File: config.mk
export PLATFORM = ihp-sg13g2
export DESIGN_NAME = seven_seg_scan_driver
export DESIGN_NICKNAME = d
export VERILOG_FILES = /design/src/rtl/seven_seg_pkg.sv /design/src/rtl/seg_slot_timer.sv /design/src/rtl/seven_seg_scan_driver.sv
export SDC_FILE = /design/constraint.sdc
export NUM_CORES = 1
export LEC_CHECK = 0
export ABC_AREA = 1
export BUFFER_PORTS_ARGS = -buffer_cell sg13g2_buf_2
export CORE_MARGIN = 25
export CORE_UTILIZATION = 61
export CTS_CLUSTER_SIZE = 4
export DETAILED_ROUTE_END_ITERATION = 7
export PLACE_DENSITY_LB_ADDON = 0.1
export SLEW_MARGIN = 20
export SYNTH_ARGS = -nofsm -noshare
export SYNTH_HDL_FRONTEND = slang
export SYNTH_SLANG_ARGS = --single-unit
export TNS_END_PERCENT = 5
File: constraint.sdc
create_clock -name clock -period 3.55 [get_ports clock]
set_clock_uncertainty 0.2 [all_clocks]
set_input_delay 0.1775 -clock clock [delete_from_list [all_inputs] [get_ports clock]]
set_output_delay 0.1775 -clock clock [all_outputs]
set_load 0.05 [all_outputs]
File: src/rtl/seven_seg_pkg.sv
// Shared types and pin constants for the two-digit seven-segment scan driver.
package seven_seg_pkg;

  typedef enum logic [1:0] {
    BLANK_L = 2'd0,
    SHOW_L  = 2'd1,
    BLANK_R = 2'd2,
    SHOW_R  = 2'd3
  } scan_state_t;

  localparam logic [6:0] SEG_BLANK   = 7'h7F;
  localparam logic [1:0] DIGIT_OFF   = 2'b11;
  localparam logic [1:0] DIGIT_LEFT  = 2'b01;
  localparam logic [1:0] DIGIT_RIGHT = 2'b10;

  // Field positions within one digit byte: dp on top, g..a below.
  localparam int unsigned DP_BIT  = 7;
  localparam int unsigned SEG_MSB = 6;

endpackage

File: src/rtl/seg_slot_timer.sv
// Digit-slot counter: wraps every SCAN_DIV cycles, flags the blank window and slot edges.
module seg_slot_timer #(
  parameter int unsigned SCAN_DIV     = 50000,
  parameter int unsigned BLANK_CYCLES = 500
) (
  input  logic clk,
  input  logic rst_n,
  input  logic enable,
  output logic in_blank,
  output logic blank_done,
  output logic slot_start,
  output logic slot_end,
  output logic hold
);

  localparam int unsigned     CW        = $clog2(SCAN_DIV);
  localparam logic [CW-1:0]   LAST      = CW'(SCAN_DIV - 1);
  localparam logic [CW-1:0]   BLANK_END = CW'(BLANK_CYCLES);
  localparam logic [CW-1:0]   BLANK_LST = CW'(BLANK_CYCLES - 1);

  if (SCAN_DIV < 2 || BLANK_CYCLES < 1 || BLANK_CYCLES >= SCAN_DIV) begin : g_bad_params
    $error("seg_slot_timer: need SCAN_DIV >= 2 and 1 <= BLANK_CYCLES < SCAN_DIV");
  end

  logic [CW-1:0] cnt;

  always_ff @(posedge clk or negedge rst_n) begin
    if (!rst_n) begin
      cnt <= '0;
    end else if (!enable) begin
      cnt <= '0;
    end else if (cnt == LAST) begin
      cnt <= '0;
    end else begin
      cnt <= cnt + 1'b1;
    end
  end

  always_comb begin
    hold       = ~enable;
    in_blank   = (cnt < BLANK_END);
    blank_done = (cnt == BLANK_LST);
    slot_start = (cnt == '0);
    slot_end   = (cnt == LAST);
  end

endmodule

File: src/rtl/seven_seg_scan_driver.sv
// Double-buffered two-digit common-anode scan driver with anti-ghosting blank slots.
module seven_seg_scan_driver
  import seven_seg_pkg::*;
#(
  parameter int unsigned SCAN_DIV     = 50000,
  parameter int unsigned BLANK_CYCLES = 500
) (
  input  logic        clock,
  input  logic        clear_n,
  input  logic [15:0] encodedValue,
  input  logic        load,
  input  logic        enable,
  output logic [6:0]  seg_n,
  output logic        dp_n,
  output logic [1:0]  digit_n,
  output logic        frame_tick
);

  scan_state_t state, state_next;
  logic [15:0] pending, active;
  logic        in_blank, blank_done, slot_start, slot_end, hold;
  logic        frame_start;

  seg_slot_timer #(
    .SCAN_DIV     (SCAN_DIV),
    .BLANK_CYCLES (BLANK_CYCLES)
  ) u_timer (
    .clk        (clock),
    .rst_n      (clear_n),
    .enable     (enable),
    .in_blank   (in_blank),
    .blank_done (blank_done),
    .slot_start (slot_start),
    .slot_end   (slot_end),
    .hold       (hold)
  );

  always_comb begin
    state_next = state;
    case (state)
      BLANK_L: if (blank_done) state_next = SHOW_L;
      SHOW_L:  if (slot_end)   state_next = BLANK_R;
      BLANK_R: if (blank_done) state_next = SHOW_R;
      SHOW_R:  if (slot_end)   state_next = BLANK_L;
      default:                 state_next = BLANK_L;
    endcase
  end

  assign frame_start = !hold && (state == BLANK_L) && slot_start;

  always_ff @(posedge clock or negedge clear_n) begin
    if (!clear_n) begin
      state <= BLANK_L;
    end else if (hold) begin
      state <= BLANK_L;
    end else begin
      state <= state_next;
    end
  end

  // A load coinciding with the frame start bypasses pending so it shows this frame.
  always_ff @(posedge clock or negedge clear_n) begin
    if (!clear_n) begin
      pending <= '0;
      active  <= '0;
    end else begin
      if (load) begin
        pending <= encodedValue;
      end
      if (frame_start) begin
        active <= load ? encodedValue : pending;
      end
    end
  end

  always_ff @(posedge clock or negedge clear_n) begin
    if (!clear_n) begin
      seg_n      <= SEG_BLANK;
      dp_n       <= 1'b1;
      digit_n    <= DIGIT_OFF;
      frame_tick <= 1'b0;
    end else begin
      seg_n      <= SEG_BLANK;
      dp_n       <= 1'b1;
      digit_n    <= DIGIT_OFF;
      frame_tick <= !hold && (state == SHOW_R) && slot_end;
      if (!hold && !in_blank) begin
        case (state)
          SHOW_L: begin
            seg_n   <= ~active[8+SEG_MSB:8];
            dp_n    <= ~active[8+DP_BIT];
            digit_n <= DIGIT_LEFT;
          end
          SHOW_R: begin
            seg_n   <= ~active[SEG_MSB:0];
            dp_n    <= ~active[DP_BIT];
            digit_n <= DIGIT_RIGHT;
          end
          default: ;
        endcase
      end
    end
  end

endmodule

## After elaboration in Yosys (flattened, before gate mapping)

Cells that the tools add are included.
Widths: inputs -> output; s select.

| storage, ports and cells | value |
|---|---|
| bits of input ports | 20 |
| word-level logic and storage cells | 47 |
| output and inout port bits | 11 |
| register bits after elaboration | 61 |

| cells by class | value |
|---|---|
| order comparisons | 1 |
| equality and inequality tests | 9 |
| add/subtract/negate cells | 1 |
| reductions and logical operators | 9 |
| bitwise gates (word level) | 4 |
| mux-type cells | 15 |

Operators by type and width:

| cell | number |
|---|---|
| $mux 16 | 3 |
| $add 16x1->16 const B | 1 |
| $eq 16x16->1 const B | 1 |
| $eq 16x9->1 const B | 1 |
| $logic_not 16->1 | 1 |
| $lt 16x9->1 const B | 1 |
| $not 7->7 | 2 |
| $pmux 7 s2 | 1 |
| $mux 2 | 6 |
| $ne 3x3->1 const B | 4 |
| $pmux 2 s4 | 1 |
| $mux 7 | 1 |
| $logic_and 1x1->1 | 5 |
| $eq 2x2->1 const B | 2 |
| $pmux 2 s2 | 1 |
| $reduce_and 4->1 | 1 |
| $eq 2x1->1 const B | 1 |
| $logic_not 2->1 | 1 |
| $not 1->1 | 2 |
| $pmux 1 s2 | 1 |
| $logic_not 1->1 | 1 |
| $mux 1 | 1 |

## Depth between registers and ports, before layout

Gate-level depths: netlist of the first run.

| logic depth | value |
|---|---|
| word-level depth | 4 |
| gate-level depth with buffers | 8 |
| mapped depth without buffers | 8 |

## By module

Synthesis of the first run repeated with hierarchy kept, for this count alone.

| second synthesis, totals | value |
|---|---|
| cell total of the unflattened synthesis | 306 |
| area, all modules | 4,931.5 µm² |

Modules (own cells, without submodules):

| module | area each (µm²) | times used | cells an instance |
|---|---|---|---|
| seven_seg_scan_driver | 3,452.8 | 1 | 206 |
| seg_slot_timer | 1,478.7 | 1 | 100 |

## Least setup slack after synthesis of the first run

Ideal clock, no wire load.

| path | value |
|---|---|
| path type | flip-flop to flip-flop |
| from | reg u_timer.cnt[0] |
| to | reg u_timer.cnt[15] |
| path buffers | 0 |
| slack | 2.226 ns |
| arrival | 1.005 ns |
| stages on the path, launching flop included | 8 |
| cell sequence | dfrbpq_1 -> nand2_2 -> nor3_2 -> nand4_1 -> nor3_2 -> nand3_1 -> nand2b_2 -> nor2b_2 |

| on the way | value |
|---|---|
| cells in the longest elaborated chain, start to end | 3 |
| elaborated cells between the ends (all ways) | 4 |
| classes of those cells | 1 x add/sub; 1 x eq/ne; 2 x mux |

Ends and longest elaborated chain:

| element | line | source |
|---|---|---|
| start, declared | seg_slot_timer.sv:25 | `logic [CW-1:0] cnt;` |
| start signal, assigned | seg_slot_timer.sv:35 | `cnt <= cnt + 1'b1;` |
| $add 16x1->16 / $eq 16x16->1 (equally long branches) | seg_slot_timer.sv:35, seg_slot_timer.sv:32 |  |
| $mux 16 * | seg_slot_timer.sv:32 | `end else if (cnt == LAST) begin` |
| $mux 16 * | seg_slot_timer.sv:30 | `end else if (!enable) begin` |

Mark *: on every way between the ends. The rest lies on a longest branch, timed or not.
A chain may end at the register's enable or synchronous reset.

## Worst setup path in the final report of the first run

| path | value |
|---|---|
| from | reg u_timer.cnt[11] |
| to | reg active[2] |

| on the way | value |
|---|---|
| cells in the longest elaborated chain, start to end | 2 |

Ends and longest elaborated chain:

| element | line | source |
|---|---|---|
| $logic_not 16->1 | seg_slot_timer.sv:43 | `slot_start = (cnt == '0);` |
| $logic_and 1x1->1 | seven_seg_scan_driver.sv:49 | `assign frame_start = !hold && (state == BLANK_L) && slot_start;` |
| end signal, assigned | seven_seg_scan_driver.sv:71 | `active <= load ? encodedValue : pending;` |
| end, declared | seven_seg_scan_driver.sv:20 | `logic [15:0] pending, active;` |

Every way passes these cells.

==> results of run 1 <==
[per-stage QoR]
step	std cells	hold WS [ns]	setup slack, ns	power (W)	util (%)
2_1_floorplan	250	0.0590	2.23	0.00108	-
3_3_place_gp	291	0.0734	1.93	0.00111	69.0
3_5_place_dp	291	0.0827	1.88	0.00111	69.0
4_1_cts	330	0.0813	1.87	0.00165	78.9
5_1_grt	330	0.102	1.68	0.00169	78.9
6_report	330	0.0889	1.86	0.00164	78.9
[worst reg2reg max path, delay by kind of cell, from the launching register on]
kind / cells / stage delay, ns
buffers and inverters: 3 / 0.44
AOI/OAI and AO/OA: 1 / 0.05
and+or+nand+nor: 4 / 0.70
DFF: 1 / 0.17
[final cells by class]
type,count,area (µm²)
Clock buffer,17,392
Clock inverter,3,16.3
Fill cell,282,1520
Inverter,43,234
Multi-Input combinational cell,139,1360
Sequential cell,61,2990
Timing Repair Buffer,67,713
[timing repair]
action	CTS	global route
resized for setup	0	0
endpoints found under the setup margin	0	0
hold buffers	19	0
endpoints found under the hold margin	47	0
[final timing paths]
check | from | to | slack [ns] | depth (start not counted)
max in group asynchronous | clear_n | u_timer.cnt[4] | 2.21 | 5
max reg2reg | u_timer.cnt[11] | active[2] | 1.86 | 8
min | active[0] | seg_n[0] | 0.09 | 2
max | u_timer.cnt[11] | active[2] | 1.86 | 8
min in group asynchronous | clear_n | active[10] | 0.20 | 2
min reg2reg | active[0] | seg_n[0] | 0.09 | 2
[layer usage]
metal,GRT usage [%],up-vias
Metal1,-,1013
Metal2,14.4,798
Metal5,0,-
Metal3,8.58,31
Metal4,0,0
[power breakdown]
part / total, W / internal (W) / switching (W)
clock network: 0.000519 / 0.000341 / 0.000179
logic: 0.0000955 / 0.0000467 / 0.0000488
registers: 0.00102 / 0.00101 / 0.0000152
total: 0.00164 / 0.00139 / 0.000243
[registers in the layout, summed over array words and instances, names as in the netlist]
name / cells
active: 16
pending: 16
u_timer.cnt: 16
seg_n: 7
digit_n: 2
state: 2
dp_n: 1
frame_tick: 1
[cell families after synthesis]
logic type             after synthesis
AOI/OAI and AO/OA                   29
muxes                               16
DFF                                 61
and+or+nand+nor                     94
buffers and inverters               50
[placed cells by master (no fill, tap or decap), drive strengths merged]
cell	n
a21oi	2
and2	1
and3	1
and4	1
buf	65
dfrbpq	61
dlygate4sd3	19
inv	46
mux2	16
nand2	34
nand2b	1
nand3	5
nand4	5
nor2	23
nor2b	3
nor3	16
nor4	4
o21ai	27
==> results.yml, run 1 <==
drt:
  via_per_inst: 5.58
  top_layer: "Metal4"
  dr_wl_metal3_um: 3090
  metal2Wirelength_um: 3910
  drtIter0Drc: 111
  wl_um: 7130
  detail_route.wl_per_cell_um: 21.6
  via_count: 1842
  firstDrtPassIters: 4
  wl_metal4_um: 132
  detail-route-antenna-nets: 0
  remaining_drc_errors: 0
logic_synthesis:
  synth_top_cell_area_share_pct: 63.8
  synthXorXnorAreaFrac_pct: 0
  synth_area_um2: 4680
  yosys.area_share.simple_pct: 17.2
  synth_comb_area_leader: "simple AND/OR/NAND/NOR gates"
  syn_area_per_cell_um2: 18.7
  synthMuxAreaShare_pct: 6.20
  ys_types: 22
  syn-num-nets: 270
  synth.most_common_cell: "dfrbpq_1"
  yosys_register_bits: 61
  synth_top_area_cell: "dfrbpq_1"
  synthTopCellsByArea: "dfrbpq_1 64%, mux2_1 6.2%, o21ai_1 5.2%"
  synthFlopType: "dfrbpq_1"
  synth_compound_area_share_pct: 5.62
  syn-instance-count: 250
  synth.top_cells.by_count: "61 x dfrbpq_1, 43 x inv_1, 33 x nand2_1"
  synth_seq_area_share_pct: 63.8
  yosysWarnings: 1
clock_tree:
  cts_root_buffer: "buf_4"
  clock-sinks: 61
  htreeDepth: 4
  cts_tree: "done"
  cts_setup_buffers: 0
  path_clk_slew_ns: 0.03
  numCtsBuffers: 17
  clk_path_buf_depth: 2
  clock_latency_ns: 0.33
die:
  core-area_um2: 7220
  chipHeight_um: 138
  initial_core_util_pct: 64.8
  die-area_um2: 18900
  die_x_um: 138
  ios: 31
  n_tap_cell: 0
  num_rows: 22
critical_path:
  criticalPathCategory: "reg2reg"
  crit_top_cell: "buf_1"
  critPathArrivalTime_ns: 1.68
  cp_top_family: "simple AND/OR/NAND/NOR gates"
  path_cells: "inv_1 -> nand4_1 -> nor4_1 -> and3_1 -> buf_1 -> buf_1 -> nand2_1 -> o21ai_1"
  critPathMaxStageDelay_ns: 0.25
  critical_path_peak_fanout: 8
  crit_path_end_kind: "register"
  start_kind: "register"
  cp_slowest_cell: "nor4_1"
  crit_buf_inv: 3
  critPathRequiredTime_ns: 3.54
min_path:
  hold_path_class: "reg2reg"
pwr:
  powerDensity_nw_per_um2: 287
  ir_drop_mv: 4.02
  p_leak_nw: 137
placed_design:
  dpl_cell_area_um2: 4980
  io_buffers: 30
  gp_congestion: 0.472
  dpl.hpwl_um: 5180
sta:
  rsz0062_at_grt: "no"
  drv_fanout: 1
  slew_headroom_pct: 88.8
  period_minus_slack_ns: 1.69
  worst_slew_pin_slew_ns: 0.281
  post-route-period-util_pct: 47.7
  hold_violations: 0
  final.setup.tns_ns: 0
  fmax_mhz: 591
  finalSetupViolations: 0
  slew_violations: 0
global_routing:
  antenna_found_initial: 0
  grt_max_degree: 17
  grt-ovfl-total: 0
  grt_usage_pct: 5.59
  grt_pass1_wl_um: 11900
  grt_pass1_vias: 1967
cells_and_area:
  antennaDiodeCount: 0
  drive_gt1_share_pct: 16.1
  final_area_um2: 5700
  final_nets: 349
  area_delta_synth_final_pct: 21.8
flow_run:
  drv_cap: 0
run_status:
  status: "complete, but fails checks"
  failed_checks: "fanout limit"
Note: power is estimated with default switching activity, not from simulation.
==> run 2: changes to the inputs <==
--- a/config.mk
+++ b/config.mk
@@ -8,7 +8,7 @@
 export ABC_AREA = 1
 export BUFFER_PORTS_ARGS = -buffer_cell sg13g2_buf_2
 export CORE_MARGIN = 25
-export CORE_UTILIZATION = 61
+export CORE_UTILIZATION = 51
 export CTS_CLUSTER_SIZE = 4
 export DETAILED_ROUTE_END_ITERATION = 7
 export PLACE_DENSITY_LB_ADDON = 0.1
==> constraint.sdc (replaced) <==
create_clock -name clock -period 1.38 [get_ports clock]
set_clock_uncertainty 0.2 [all_clocks]
set_input_delay 0.069 -clock clock [delete_from_list [all_inputs] [get_ports clock]]
set_output_delay 0.069 -clock clock [all_outputs]
set_load 0.05 [all_outputs]
==> run 2 against run 1 <==
Effect of this change: the run ends with fanout limit, setup timing unresolved; die area rose by 12%; sequential cell count unchanged; non-clock buffer count is 51 higher; critical path type unchanged.
==> results.yml, run 2 (synthesis gave the netlist of run 1 again) <==
min_path:
  hold_path_class: "in2reg"
  min_from: "load"
  whs_endpoint: "pending[5]"
  holdPathStages: 3
pwr:
  power.switching_w: 0.000668
  pwr-share-clk_pct: 31.6
  total_power_w: 0.00433
  p_leak_nw: 191
  combPwrFrac_pct: 7.6
  p_seq_share_pct: 60.8
  powerDensity_nw_per_um2: 676
  sw_frac_of_total_pct: 15.4
  p_int_w: 0.00366
  ir_drop_mv: 14.3
die:
  n_tap_cell: 0
  core-area_um2: 8620
  chipHeight_um: 146
  num_rows: 24
  die_x_um: 146
  initial_core_util_pct: 54.3
  die-area_um2: 21300
  ios: 31
drt:
  via_count: 1991
  remaining_drc_errors: 0
  dr_wl_metal3_um: 3280
  firstDrtPassIters: 4
  metal2Wirelength_um: 4520
  drtIter0Drc: 111
  wl_um: 7840
  via_per_inst: 5.23
  detail-route-antenna-nets: 0
  wl_metal4_um: 47
  detail_route.wl_per_cell_um: 20.6
clock_tree:
  path_clk_slew_ns: 0.03
  cts_tree: "done"
  cts_root_buffer: "buf_4"
  numCtsBuffers: 17
  clk_path_buf_depth: 2
  clock-sinks: 61
  htreeDepth: 4
  clock_latency_ns: 0.33
sta:
  period_minus_slack_ns: 1.38
  fin_ws_ns: -0.00290
  slew_violations: 0
  final.setup.tns_ns: -0.00290
  post-route-period-util_pct: 100
  rsz0062_at_grt: "yes"
  finalSetupViolations: 1
  hold_violations: 0
  slew_headroom_pct: 90.7
  worst_slew_pin_slew_ns: 0.233
  holdWs_ns: 0.0249
  fmax_mhz: 723
  drv_fanout: 1
cells_and_area:
  final_nets: 400
  finalNonFillerCells: 381
  drive_gt1_share_pct: 23.4
  layout_commonest_cell: "dfrbpq_1"
  area_delta_synth_final_pct: 36.8
  fillerInstances: 364
  antennaDiodeCount: 0
  reg_top3: "active x16, pending x16, u_timer.cnt x16"
  final_cell_mix: "58 x dfrbpq_1, 43 x inv_1, 40 x buf_2"
critical_path:
  start_kind: "register"
  rr_startpoint: "u_timer.cnt[1]"
  crit_path_end_kind: "register"
  critPathArrivalTime_ns: 1.39
  r2r-end: "u_timer.cnt[15]"
  critPathRequiredTime_ns: 1.39
  criticalPathCategory: "reg2reg"
  reg2reg_depth: 8
  reg2reg_slack_ns: -0.003
  critical_path_peak_fanout: 4
global_routing:
  antenna_found_initial: 0
  globalRoute.busiestLayer: "Metal2"
  grt_pass1_wl_um: 12600
  grt_util_metal3_pct: 8.10
  grt_pass1_vias: 2051
  metal4_usage_pct: 0
  grt_max_degree: 17
  grt-ovfl-total: 0
  grt_usage_pct: 5.37
  grt_util_metal2_pct: 14.1
run_status:
  failed_checks: "fanout limit, setup timing"
  status: "complete, but fails checks"
placed_design:
  numPlacedInstances: 316
  dpl.hpwl_um: 5290
  gp_congestion: 0.488
  io_buffers: 30
  dp_slack_ns: -0.00156
flow_run:
  drv_cap: 0
run 2: how the worst max path moves through the flow:
stage,slack (ns),endpoint,cells after the start,startpoint
floorplan,0.06,u_timer.cnt[15],7,u_timer.cnt[0]
global placement,0.04,active[7],8,u_timer.cnt[13]
detailed placement,-0.002,active[8],8,u_timer.cnt[13]
CTS,0.006,active[8],8,u_timer.cnt[13]
global route,-0.09,u_timer.cnt[15],8,u_timer.cnt[0]
finish,-0.003,u_timer.cnt[15],8,u_timer.cnt[1]
run 2: final cells by class:
cell class / count / area [µm²] / share of cell area [%]
inverter: 43 / 240 / 3.74
timing repair buffer: 118 / 1340 / 21.0
clock buffer: 17 / 392 / 6.12
multi-input combinational: 139 / 1420 / 22.2
clock inverter: 3 / 16.3 / 0.255
sequential: 61 / 2990 / 46.7
run 2: power by group through the flow:
stage / Sequential (W) / Clock, W / Combinational (W)
after global routing: 0.00264 / 0.00148 / 0.000364
after CTS: 0.00262 / 0.00138 / 0.000318
after detailed placement: 0.00264 / 0 / 0.000235
after floorplan: 0.00264 / 0 / 0.000148
after global placement: 0.00264 / 0 / 0.000233
final: 0.00263 / 0.00137 / 0.000330
run 2: timing repair:
action | in CTS | in global routing
setup endpoints to repair | 3 | 29
hold buffers | 33 | 0
pin swaps | 0 | 7
gates resized for setup | 1 | 22
setup buffers | 0 | 12
hold endpoints to repair | 58 | 0
run 2: routing by layer:
metal / up-vias / share of wire, %
Metal2: 867 / 58
Metal1: 1111 / -
Metal3: 13 / 42
Metal4: 0 / 0.60
Metal5: - / 0
run 2: worst max-delay path, stage by stage (launching register included):
cell      delay (ns)
dfrbpq_2        0.19
nand2_2         0.06
nor3_2          0.15
nand4_1         0.14
buf_2           0.12
nor3_2          0.12
nand3_1         0.14
nand2b_2        0.05
nor2b_2         0.09
run 2: per-stage QoR:
step           utilization [%]  cell area (µm²)
2_1_floorplan                -             4680
3_3_place_gp              61.2             5280
3_5_place_dp              61.2             5280
4_1_cts                   72.3             6240
5_1_grt                   74.3             6400
6_report                  74.3             6400
==> run 3: changes to the inputs <==
--- a/config.mk
+++ b/config.mk
@@ -11,6 +11,7 @@
 export CORE_UTILIZATION = 51
 export CTS_CLUSTER_SIZE = 4
 export DETAILED_ROUTE_END_ITERATION = 7
+export GPL_TIMING_DRIVEN = 0
 export PLACE_DENSITY_LB_ADDON = 0.1
 export SLEW_MARGIN = 20
 export SYNTH_ARGS = -nofsm -noshare
==> run 3 against run 2 <==
Effect of this change: the run still ends with fanout limit, setup timing unresolved; sequential cell count unchanged; first-iteration DRC count up 39%; fmax decreased by 2.0%; via count rose by 1.3%; setup slack got worse by 0.028 ns; non-clock buffer count fell by 18; final area fell by 1.4%; critical path depth increased by 1; routed wire length is 8.5% higher; sequential share of layout area is 0.74 points higher; die area unchanged; worst hold slack improved by 0.038 ns.
==> results.yml, run 3 (synthesis gave the netlist of run 1 again) <==
run_status:
  status: "complete, but fails checks"
  failed_checks: "fanout limit, setup timing"
die:
  die_x_um: 146
  initial_core_util_pct: 54.3
  num_rows: 24
  core-area_um2: 8620
  n_tap_cell: 0
  die-area_um2: 21300
  chipHeight_um: 146
  ios: 31
drt:
  detail-route-antenna-nets: 0
  drtIter0Drc: 154
  remaining_drc_errors: 0
  via_count: 2016
  firstDrtPassIters: 4
  via_per_inst: 5.55
  wl_um: 8510
  detail_route.wl_per_cell_um: 23.4
global_routing:
  antenna_found_initial: 0
  grt_pass1_vias: 2135
  grt_pass1_wl_um: 13800
  grt_max_degree: 17
  grt-ovfl-total: 0
  grt_usage_pct: 5.88
critical_path:
  critPathArrivalTime_ns: 1.41
  cp_slowest_cell: "nand4_1"
  criticalPathCategory: "reg2reg"
  reg2reg_slack_ns: -0.03
  cp_top_family: "simple AND/OR/NAND/NOR gates"
  rr_startpoint: "u_timer.cnt[11]"
  critPathRequiredTime_ns: 1.37
  reg2reg_depth: 9
  r2r-end: "active[5]"
  crit_top_cell: "buf_8"
  crit_path_end_kind: "register"
  critical_path_peak_fanout: 8
  critPathMaxStageDelay_ns: 0.18
  path_cells: "inv_2 -> nand4_1 -> nor4_2 -> and3_1 -> buf_8 -> buf_8 -> buf_16 -> nand2_2 -> o21ai_1"
  crit_buf_inv: 4
  start_kind: "register"
min_path:
  hold_path_class: "reg2reg"
  holdPathStages: 1
  whs_endpoint: "u_timer.cnt[0]"
  min_from: "u_timer.cnt[0]"
cells_and_area:
  finalNonFillerCells: 363
  final_cell_mix: "56 x dfrbpq_1, 42 x inv_1, 33 x buf_1, 33 x buf_2, 27 x o21ai_1"
  final_nets: 382
  layout_commonest_cell: "dfrbpq_1"
  antennaDiodeCount: 0
  area_delta_synth_final_pct: 34.8
  reg_top3: "active x16, pending x16, u_timer.cnt x16"
  fin_util_pct: 73.2
  drive_gt1_share_pct: 25.3
sta:
  drv_fanout: 1
  post-route-period-util_pct: 102
  final.setup.tns_ns: -0.0709
  finalSetupViolations: 5
  worst_slew_pin_slew_ns: 0.295
  rsz0062_at_grt: "yes"
  fin_ws_ns: -0.0309
  hold_violations: 0
  slew_headroom_pct: 88.2
  slew_violations: 0
  holdWs_ns: 0.0629
  period_minus_slack_ns: 1.41
  fmax_mhz: 709
placed_design:
  numPlacedInstances: 296
  dpl.hpwl_um: 5610
  io_buffers: 29
  gp_congestion: 0.490
flow_run:
  drv_cap: 0
clock_tree:
  path_clk_slew_ns: 0.03
  clock-sinks: 61
  clock_latency_ns: 0.33
  cts_root_buffer: "buf_4"
  htreeDepth: 4
  numCtsBuffers: 17
  cts_tree: "done"
  clk_path_buf_depth: 2
pwr:
  ir_drop_mv: 4.84
  powerDensity_nw_per_um2: 687
  total_power_w: 0.00434
  p_leak_nw: 198
run 3: where the power goes:
| group | total (W) | switching, W | internal [W] |
|---|---|---|---|
| clock network | 0.00137 | 0.000489 | 0.000877 |
| registers | 0.00263 | 0.0000374 | 0.00259 |
| logic | 0.000344 | 0.000156 | 0.000189 |
run 3: through the flow:
step	instance area (µm²)	setup WS, ns
floorplan	4680	0.0560
global placement	4950	-0.157
detailed placement	5070	-0.392
CTS	6130	-0.0276
global route	6310	-0.148
finish	6310	-0.0309
run 3: cell type report:
cell class | instances | area (µm²)
fill | 361 | 2310
multi-input combinational | 139 | 1440
clock inverter | 3 | 16.3
buffer | 7 | 138
clock buffer | 17 | 392
inverter | 43 | 241
sequential | 61 | 3000
timing repair buffer | 93 | 1090
run 3: how the worst max path moves through the flow:
stage	slack, ns	endpoint	cells past startpoint	from
2_1_floorplan	0.06	u_timer.cnt[15]	7	u_timer.cnt[0]
3_3_place_gp	-0.16	u_timer.cnt[6]	7	u_timer.cnt[0]
3_5_place_dp	-0.39	active[5]	9	u_timer.cnt[13]
4_1_cts	-0.03	active[6]	9	u_timer.cnt[13]
5_1_grt	-0.15	u_timer.cnt[15]	8	u_timer.cnt[0]
6_report	-0.03	active[5]	9	u_timer.cnt[11]
run 3: per-layer routing:
metal   wire [µm]  track usage [%]  up-vias
Metal1          -                -     1081
Metal2       4630             14.9      902
Metal3       3730             9.23       33
Metal4        147                0        0
Metal5          0                0        -
run 3: what timing repair did:
| action | in CTS | in global routing |
|---|---|---|
| hold buffers | 24 | 0 |
| resized for setup | 27 | 23 |
| setup buffers | 14 | 12 |
| pin swaps | 7 | 10 |
| endpoints found under the hold margin | 58 | 0 |
| endpoints found under the setup margin | 34 | 35 |
